[config.mk]
export PLATFORM = ihp-sg13g2
export DESIGN_NAME = imm_gen_stage_flat
export DESIGN_NICKNAME = d
export VERILOG_FILES = /design/src/rtl/imm_gen_stage_if.sv /design/src/rtl/imm_gen_stage.sv /design/src/flat_wrapper.sv
export SDC_FILE = /design/constraint.sdc
export NUM_CORES = 1
export LEC_CHECK = 0
export ABC_CLOCK_PERIOD_IN_PS = 3200
export BUFFER_PORTS_ARGS = -buffer_cell sg13g2_buf_2
export CAP_MARGIN = 20
export CORE_ASPECT_RATIO = 1.4
export CORE_MARGIN = 20
export CORE_UTILIZATION = 45
export DETAILED_ROUTE_END_ITERATION = 6
export PLACE_DENSITY = 0.76
export SLEW_MARGIN = 10
export SYNTH_ARGS = -nofsm -noshare
export SYNTH_HDL_FRONTEND = slang
export SYNTH_SLANG_ARGS = --single-unit
[constraint.sdc]
create_clock -name clk -period 3.2 [get_ports clk]
set_input_delay 0.64 -clock clk [delete_from_list [all_inputs] [get_ports clk]]
set_output_delay 0.64 -clock clk [all_outputs]
set_load 0.1 [all_outputs]
[src/rtl/imm_gen_stage_if.sv]
// rtl/imm_gen_stage_if.sv - upstream/downstream handshake bundle for imm_gen_stage
interface imm_gen_stage_if #(
  parameter int XLEN = 64
) ();
  logic            in_valid;
  logic            in_ready;
  logic [2:0]      in_op;
  logic [31:0]     in_inst;
  logic            out_valid;
  logic            out_ready;
  logic [XLEN-1:0] out_imm;
  logic [31:0]     out_inst;

  modport master (
    output in_valid, in_op, in_inst, out_ready,
    input  in_ready, out_valid, out_imm, out_inst
  );

  modport slave (
    input  in_valid, in_op, in_inst, out_ready,
    output in_ready, out_valid, out_imm, out_inst
  );
endinterface

[src/rtl/imm_gen_stage.sv]
// rtl/imm_gen_stage.sv - registered immediate generator with 2-entry skid buffer
// Optional macro IMM_GEN_FLUSH_EN adds a flush input that empties both slots.
module imm_gen_stage #(
  parameter int XLEN = 64
) (
  input  logic clk,
  input  logic rst,
`ifdef IMM_GEN_FLUSH_EN
  input  logic flush,
`endif
  imm_gen_stage_if.slave bus
);

  if (XLEN != 32 && XLEN != 64) begin : g_bad_xlen
    $fatal(1, "imm_gen_stage: XLEN must be 32 or 64");
  end

  localparam logic [6:0] OPC_OP_IMM   = 7'b0010011;
  localparam logic [6:0] OPC_OP_IMM32 = 7'b0011011;
  localparam logic [6:0] OPC_JALR     = 7'b1100111;

  logic            w_flush;
  logic [6:0]      w_opcode;
  logic [2:0]      w_funct3;
  logic            w_is_shift;
  logic [5:0]      w_shamt;
  logic            w_sign;
  logic [63:0]     w_imm64;
  logic [XLEN-1:0] w_imm;
  logic            w_in_ready;
  logic            w_accept;
  logic            w_pop;

  logic            r_out_valid;
  logic [XLEN-1:0] r_out_imm;
  logic [31:0]     r_out_inst;
  logic            r_skid_valid;
  logic [XLEN-1:0] r_skid_imm;
  logic [31:0]     r_skid_inst;

`ifdef IMM_GEN_FLUSH_EN
  assign w_flush = flush;
`else
  assign w_flush = 1'b0;
`endif

  assign w_opcode   = bus.in_inst[6:0];
  assign w_funct3   = bus.in_inst[14:12];
  assign w_is_shift = (w_funct3 == 3'b001) || (w_funct3 == 3'b101);
  assign w_sign     = bus.in_inst[31];
  // RV64 shamt carries bit 25; RV32 stops at bit 24
  assign w_shamt    = (XLEN == 64) ? bus.in_inst[25:20] : {1'b0, bus.in_inst[24:20]};

  // Built at 64 bits and truncated, which equals sign-extension to XLEN
  always_comb begin
    w_imm64 = '0;
    case (bus.in_op)
      3'b001: begin
        if (w_opcode == OPC_OP_IMM && w_is_shift)
          w_imm64 = {58'b0, w_shamt};
        else if (w_opcode == OPC_OP_IMM32 && w_is_shift)
          w_imm64 = {59'b0, bus.in_inst[24:20]};
        else
          w_imm64 = {{52{w_sign}}, bus.in_inst[31:20]};
      end
      3'b010: w_imm64 = {{52{w_sign}}, bus.in_inst[31:25], bus.in_inst[11:7]};
      3'b011: w_imm64 = {{51{w_sign}}, bus.in_inst[31], bus.in_inst[7],
                         bus.in_inst[30:25], bus.in_inst[11:8], 1'b0};
      3'b100: w_imm64 = {{32{w_sign}}, bus.in_inst[31:12], 12'b0};
      3'b101: begin
        if (w_opcode == OPC_JALR)
          w_imm64 = {{52{w_sign}}, bus.in_inst[31:20]};
        else
          w_imm64 = {{43{w_sign}}, bus.in_inst[31], bus.in_inst[19:12],
                     bus.in_inst[20], bus.in_inst[30:21], 1'b0};
      end
      3'b110: w_imm64 = {59'b0, bus.in_inst[19:15]};
      default: w_imm64 = '0;
    endcase
  end

  assign w_imm      = w_imm64[XLEN-1:0];
  assign w_in_ready = !r_skid_valid && !rst;
  assign w_accept   = bus.in_valid && w_in_ready;
  assign w_pop      = r_out_valid && bus.out_ready;

  always_ff @(posedge clk) begin
    if (rst) begin
      r_out_valid  <= 1'b0;
      r_out_imm    <= '0;
      r_out_inst   <= '0;
      r_skid_valid <= 1'b0;
      r_skid_imm   <= '0;
      r_skid_inst  <= '0;
    end else if (w_flush) begin
      r_out_valid  <= 1'b0;
      r_skid_valid <= 1'b0;
    end else if (!r_out_valid) begin
      // skid is never occupied while out is empty
      if (w_accept) begin
        r_out_valid <= 1'b1;
        r_out_imm   <= w_imm;
        r_out_inst  <= bus.in_inst;
      end
    end else if (w_pop) begin
      if (r_skid_valid) begin
        r_out_imm    <= r_skid_imm;
        r_out_inst   <= r_skid_inst;
        r_skid_valid <= 1'b0;
      end else if (w_accept) begin
        r_out_imm  <= w_imm;
        r_out_inst <= bus.in_inst;
      end else begin
        r_out_valid <= 1'b0;
      end
    end else if (w_accept) begin
      r_skid_valid <= 1'b1;
      r_skid_imm   <= w_imm;
      r_skid_inst  <= bus.in_inst;
    end
  end

  assign bus.in_ready  = w_in_ready;
  assign bus.out_valid = r_out_valid;
  assign bus.out_imm   = r_out_imm;
  assign bus.out_inst  = r_out_inst;

endmodule

[src/flat_wrapper.sv]
// flat-port wrapper written by rule: the top's interface ports become plain ports
module imm_gen_stage_flat 
#(
  parameter int XLEN = 64
)
  (clk, rst, bus_in_valid, bus_in_op, bus_in_inst, bus_out_ready, bus_in_ready, bus_out_valid, bus_out_imm, bus_out_inst);
  imm_gen_stage_if #(.XLEN(XLEN)) bus_i ();
  input  logic clk;
  input  logic rst;
  input wire logic [$bits(bus_i.in_valid)-1:0] bus_in_valid;
  input wire logic [$bits(bus_i.in_op)-1:0] bus_in_op;
  input wire logic [$bits(bus_i.in_inst)-1:0] bus_in_inst;
  input wire logic [$bits(bus_i.out_ready)-1:0] bus_out_ready;
  output wire logic [$bits(bus_i.in_ready)-1:0] bus_in_ready;
  output wire logic [$bits(bus_i.out_valid)-1:0] bus_out_valid;
  output wire logic [$bits(bus_i.out_imm)-1:0] bus_out_imm;
  output wire logic [$bits(bus_i.out_inst)-1:0] bus_out_inst;
  assign bus_i.in_valid = bus_in_valid;
  assign bus_i.in_op = bus_in_op;
  assign bus_i.in_inst = bus_in_inst;
  assign bus_i.out_ready = bus_out_ready;
  assign bus_in_ready = bus_i.in_ready;
  assign bus_out_valid = bus_i.out_valid;
  assign bus_out_imm = bus_i.out_imm;
  assign bus_out_inst = bus_i.out_inst;
  imm_gen_stage #(.XLEN(XLEN)) u_core (.clk(clk), .rst(rst), .bus(bus_i));
endmodule
# Word level (Yosys, flattened, before mapping)

Index checks and enable logic that the tools add are counted.

Input bits: 39
Flip-flop bits (word level): 194

Reductions and logical operators: 11
Multiplexer cells: 18
Bitwise operators: 1
Equal/unequal tests: 12

Operators by type and width:

| kind                                                                  | count |
|---|---|
| 64-bit two-way mux                                                    | 6 |
| 64-bit one-hot mux with 6 select lines                                | 1 |
| 32-bit two-way mux                                                    | 4 |
| 20-bit two-way mux                                                    | 1 |
| 7-bit by 5-bit equality test with 1-bit output, second input constant | 2 |
| 3-bit equality test, second input constant                            | 4 |
| 7-bit equality test, second input constant                            | 1 |
| 3-bit by 1-bit equality test with 1-bit output, second input constant | 2 |
| 3-bit by 2-bit equality test with 1-bit output, second input constant | 2 |
| 1-bit two-way mux                                                     | 6 |
| 1-bit logical AND                                                     | 5 |
| 3-bit AND reduction                                                   | 1 |
| 1-bit logical NOT                                                     | 2 |
| 2-bit by 1-bit != test with 1-bit output, second input constant       | 1 |
| 2-bit AND reduction                                                   | 1 |
| 2-bit nonzero test                                                    | 1 |
| 1-bit logical OR                                                      | 1 |
| 1-bit NOT                                                             | 1 |

# Longest topological paths before layout

Word-level depth: 10
Depth in mapped cells: 9
Mapped depth without buffers: 6

# Least setup slack after synthesis

No wires, ideal clock.

Path type: register to output
From: register, netlist name u_core.bus.out_imm[53]
To: output port bus_out_imm[32]
Data required time: 2,560 ps
Path buffers: 1
Stages on the path, launching flop included: 2
Path slack: 1,452 ps
Arrival time: 1,108 ps
Cell sequence: dfrbpq_1 > buf_1

RTL lines:

| item          | line               | text |
|---|---|---|
| end, declared | flat_wrapper.sv:16 | `output wire logic [$bits(bus_i.out_imm)-1:0] bus_out_imm;` |

==> metrics.txt <==
initial antenna violation count 0; Total Neg Setup Slack 0 ns; Fill cells about 1400; num ports approximately 140; Worst-Skew Late Latency between 0.3 and 0.4 ns; max-fanout violation count 1; complex-gate fraction of the synthesized area 22.1%; number of global-route vias before repair about 6000; Horiz. Die Dim roughly 180 µm; Antenna diodes 0; min cycle time layout between 1.5 and 2 ns; worst path cell trace buf_1, buf_1, buf_1, buf_2; Critical R2R Launch u_core.bus.out_valid$_SDFF_PP0_; Worst Path Arrival roughly 1.3 ns; syn avg cell area roughly 16 µm²; post-CTS setup buffers 0; Worst Reg-to-Reg Cells 8; max_cap viols 0; post-synthesis sequential area ratio between 50 and 60%; DRC 0; tap cells 0; core area roughly 27000 µm²; final setup vio count 0; Power per Cell Area about 320 nW/µm²; wire per inst ~26 µm; Vias/cell around 5.8; crit path to bus_out_imm[50]; Synth Cell Area roughly 12000 µm²; status complete, but fails checks; Final Hold Viols 0; DR pass1 iterations 5; GP Congestion between 0.4 and 0.5; first-pass GRT wire length 42.2 mm; maximum VDD drop 4000 µV; most frequent CP cell buf_1; relative slew slack 64.1%; proportion of layout cells with a drive suffix above 1 20.9%; hold_buf cts 0; CP max FO 8; CTS tree built; Die Y ~240 µm; Cells after Synth roughly 750; ratio of final minimum period to clock period around three fifths; H-tree depth 5; slowest cell on the critical path buf_2; post-synth cell types 33; hold crit path type flip-flop to flip-flop; cts bufs inserted 49; Routed Antenna Nets 0; GR Util All Layers roughly 9%; Warnings, synthesis 1; Die ar. ~42000 µm²; DR iter-0 viols roughly 350; path type of the worst setup path flip-flop to primary output; leakage power ~800 nW; CTS resizes 0; XOR/XNOR share of the synthesized area 0%; critical path required time between 2 and 3 ns; achievable frequency ~510 MHz; worst slew pin tran 0.901 ns; violated checks max-fanout violations; Yosys reg bits roughly 130; Post-Route WL 27.5 mm; Total Nets Final around 1100; Reg area 6420 µm²; worst stage delay on the critical path 0.25 ns; mux share of post-synthesis cell area 0%; largest net degree at the start of global routing 17; crit path launch type flip-flop; placement-stage cell area 14000 µm²; unrepaired setup endpoints after global routing no; Slew Limit Fails 0; I/O Buffers ~140; clock buffer depth 3; most frequent cells in the layout 137 x nand2_1, 137 x buf_2, 131 x dfrbpq_1, 131 x tiehi, 80 x a21oi_1; Area growth, synth to finish 26.6%; Reg2Reg Setup Slack 1.39 ns; Overflow after GRT 0; via count between 6000 and 7000; area of the multi-input gates around 4700 µm²; CP endpoint kind primary output; worst setup path start u_core.bus.out_imm[53]$_SDFFE_PP0P_; combinational family with the most area after synthesis compound AO/OA/AOI/OAI gates; row count 51; clock-pin slew on the worst setup and hold paths ~0.020 ns; worst flop-to-flop path endpoint u_core.bus.out_imm[18]$_SDFFE_PP0P_; design area ~16000 µm²; simple-gate share of the synthesized area around 16%; Sink Count approximately 130; Initial Utilization between 40 and 50%; CTS root buf buf_8; Final Skew ~0.0071 ns; detailed placement HPWL roughly 22 mm
-- kinds of logic after synthesis --
family | Yosys count
compound gates | 256
simple gates | 238
flops | 131
buf+inv | 128
other cells | 1
-- routing by layer --
metal	share of wire (%)	up-vias	wire length [µm]	track usage, %
Metal1	-	3178	-	-
Metal2	52	2753	14400	22.6
Metal3	42	192	11600	13.2
Metal4	5.2	2	1420	0.433
Metal5	0.11	-	31	0
-- sequential cells by signal (all words and copies together), names as in the netlist --
name / flops
u_core.bus.out_inst: 32
u_core.bus.out_valid: 1
u_core.bus.out_imm: 33
u_core.r_skid_valid: 1
u_core.r_skid_imm: 32
u_core.r_skid_inst: 32
-- stage by stage --
| stage | util (%) | power (W) | instances | setup WS (ns) | hold WS (ns) |
|---|---|---|---|---|---|
| after floorplan | - | 0.00274 | 884 | 1.45 | 0.269 |
| after global placement | 52.3 | 0.00285 | 1003 | 1.04 | 0.286 |
| after detailed placement | 52.3 | 0.00285 | 1003 | 0.987 | 0.289 |
| after CTS | 58.0 | 0.00494 | 1055 | 1.21 | 0.296 |
| after global routing | 58.0 | 0.00507 | 1055 | 1.09 | 0.308 |
| final | 58.0 | 0.00493 | 1055 | 1.22 | 0.294 |
-- power breakdown --
group          total (W)  switching, W  internal [W]
sequential       0.00231     0.0000214       0.00229
clock            0.00209      0.000613       0.00148
combinational   0.000525      0.000418      0.000107
-- area by class of cell --
class	instances	area share [%]
Sequential cell	131	41.2
Clock buffer	49	9.66
Clock inverter	3	0.105
Multi-Input combinational cell	494	30.1
Timing Repair Buffer	216	11.7
Inverter	31	1.12
Tie cell	131	6.11
-- cells in the mapped netlist (all sizes together) --
master	number	area share [%]
or2	33	2.4
a221oi	28	3.3
nor3	3	0.28
or4	1	0.12
dfrbpq	131	52
buf	97	8.2
tiehi	1	0.059
nor2	11	0.74
nand3	13	0.96
nor2b	10	0.77
nand2	140	8.4
a21o	6	0.63
and2	9	0.66
nor4	4	0.53
o21ai	59	4.4
a21oi	101	8.4
nand4	4	0.35
inv	31	1.4
nand2b	10	0.74
a22oi	62	5.5
-- how the worst min path moves through the flow --
stage	from	end	slack, ns	cells past startpoint
floorplan	u_core.r_skid_valid$_SDFFE_PP0P_	u_core.r_skid_valid$_SDFFE_PP0P_	0.27	2
global placement	u_core.r_skid_inst[24]$_SDFFE_PP0P_	u_core.r_skid_inst[24]$_SDFFE_PP0P_	0.29	2
detailed placement	u_core.bus.out_inst[29]$_SDFFE_PP0P_	u_core.bus.out_inst[29]$_SDFFE_PP0P_	0.29	2
CTS	u_core.bus.out_inst[29]$_SDFFE_PP0P_	u_core.bus.out_inst[29]$_SDFFE_PP0P_	0.30	2
global route	u_core.r_skid_inst[23]$_SDFFE_PP0P_	u_core.r_skid_inst[23]$_SDFFE_PP0P_	0.31	2
finish	u_core.bus.out_inst[29]$_SDFFE_PP0P_	u_core.bus.out_inst[29]$_SDFFE_PP0P_	0.29	2
-- critical path, delay by kind of cell, from the launching register on --
family | cells | cell delay (ns)
flops | 1 | 0.24
buf+inv | 4 | 0.73
(Power assumes the default switching activity.)
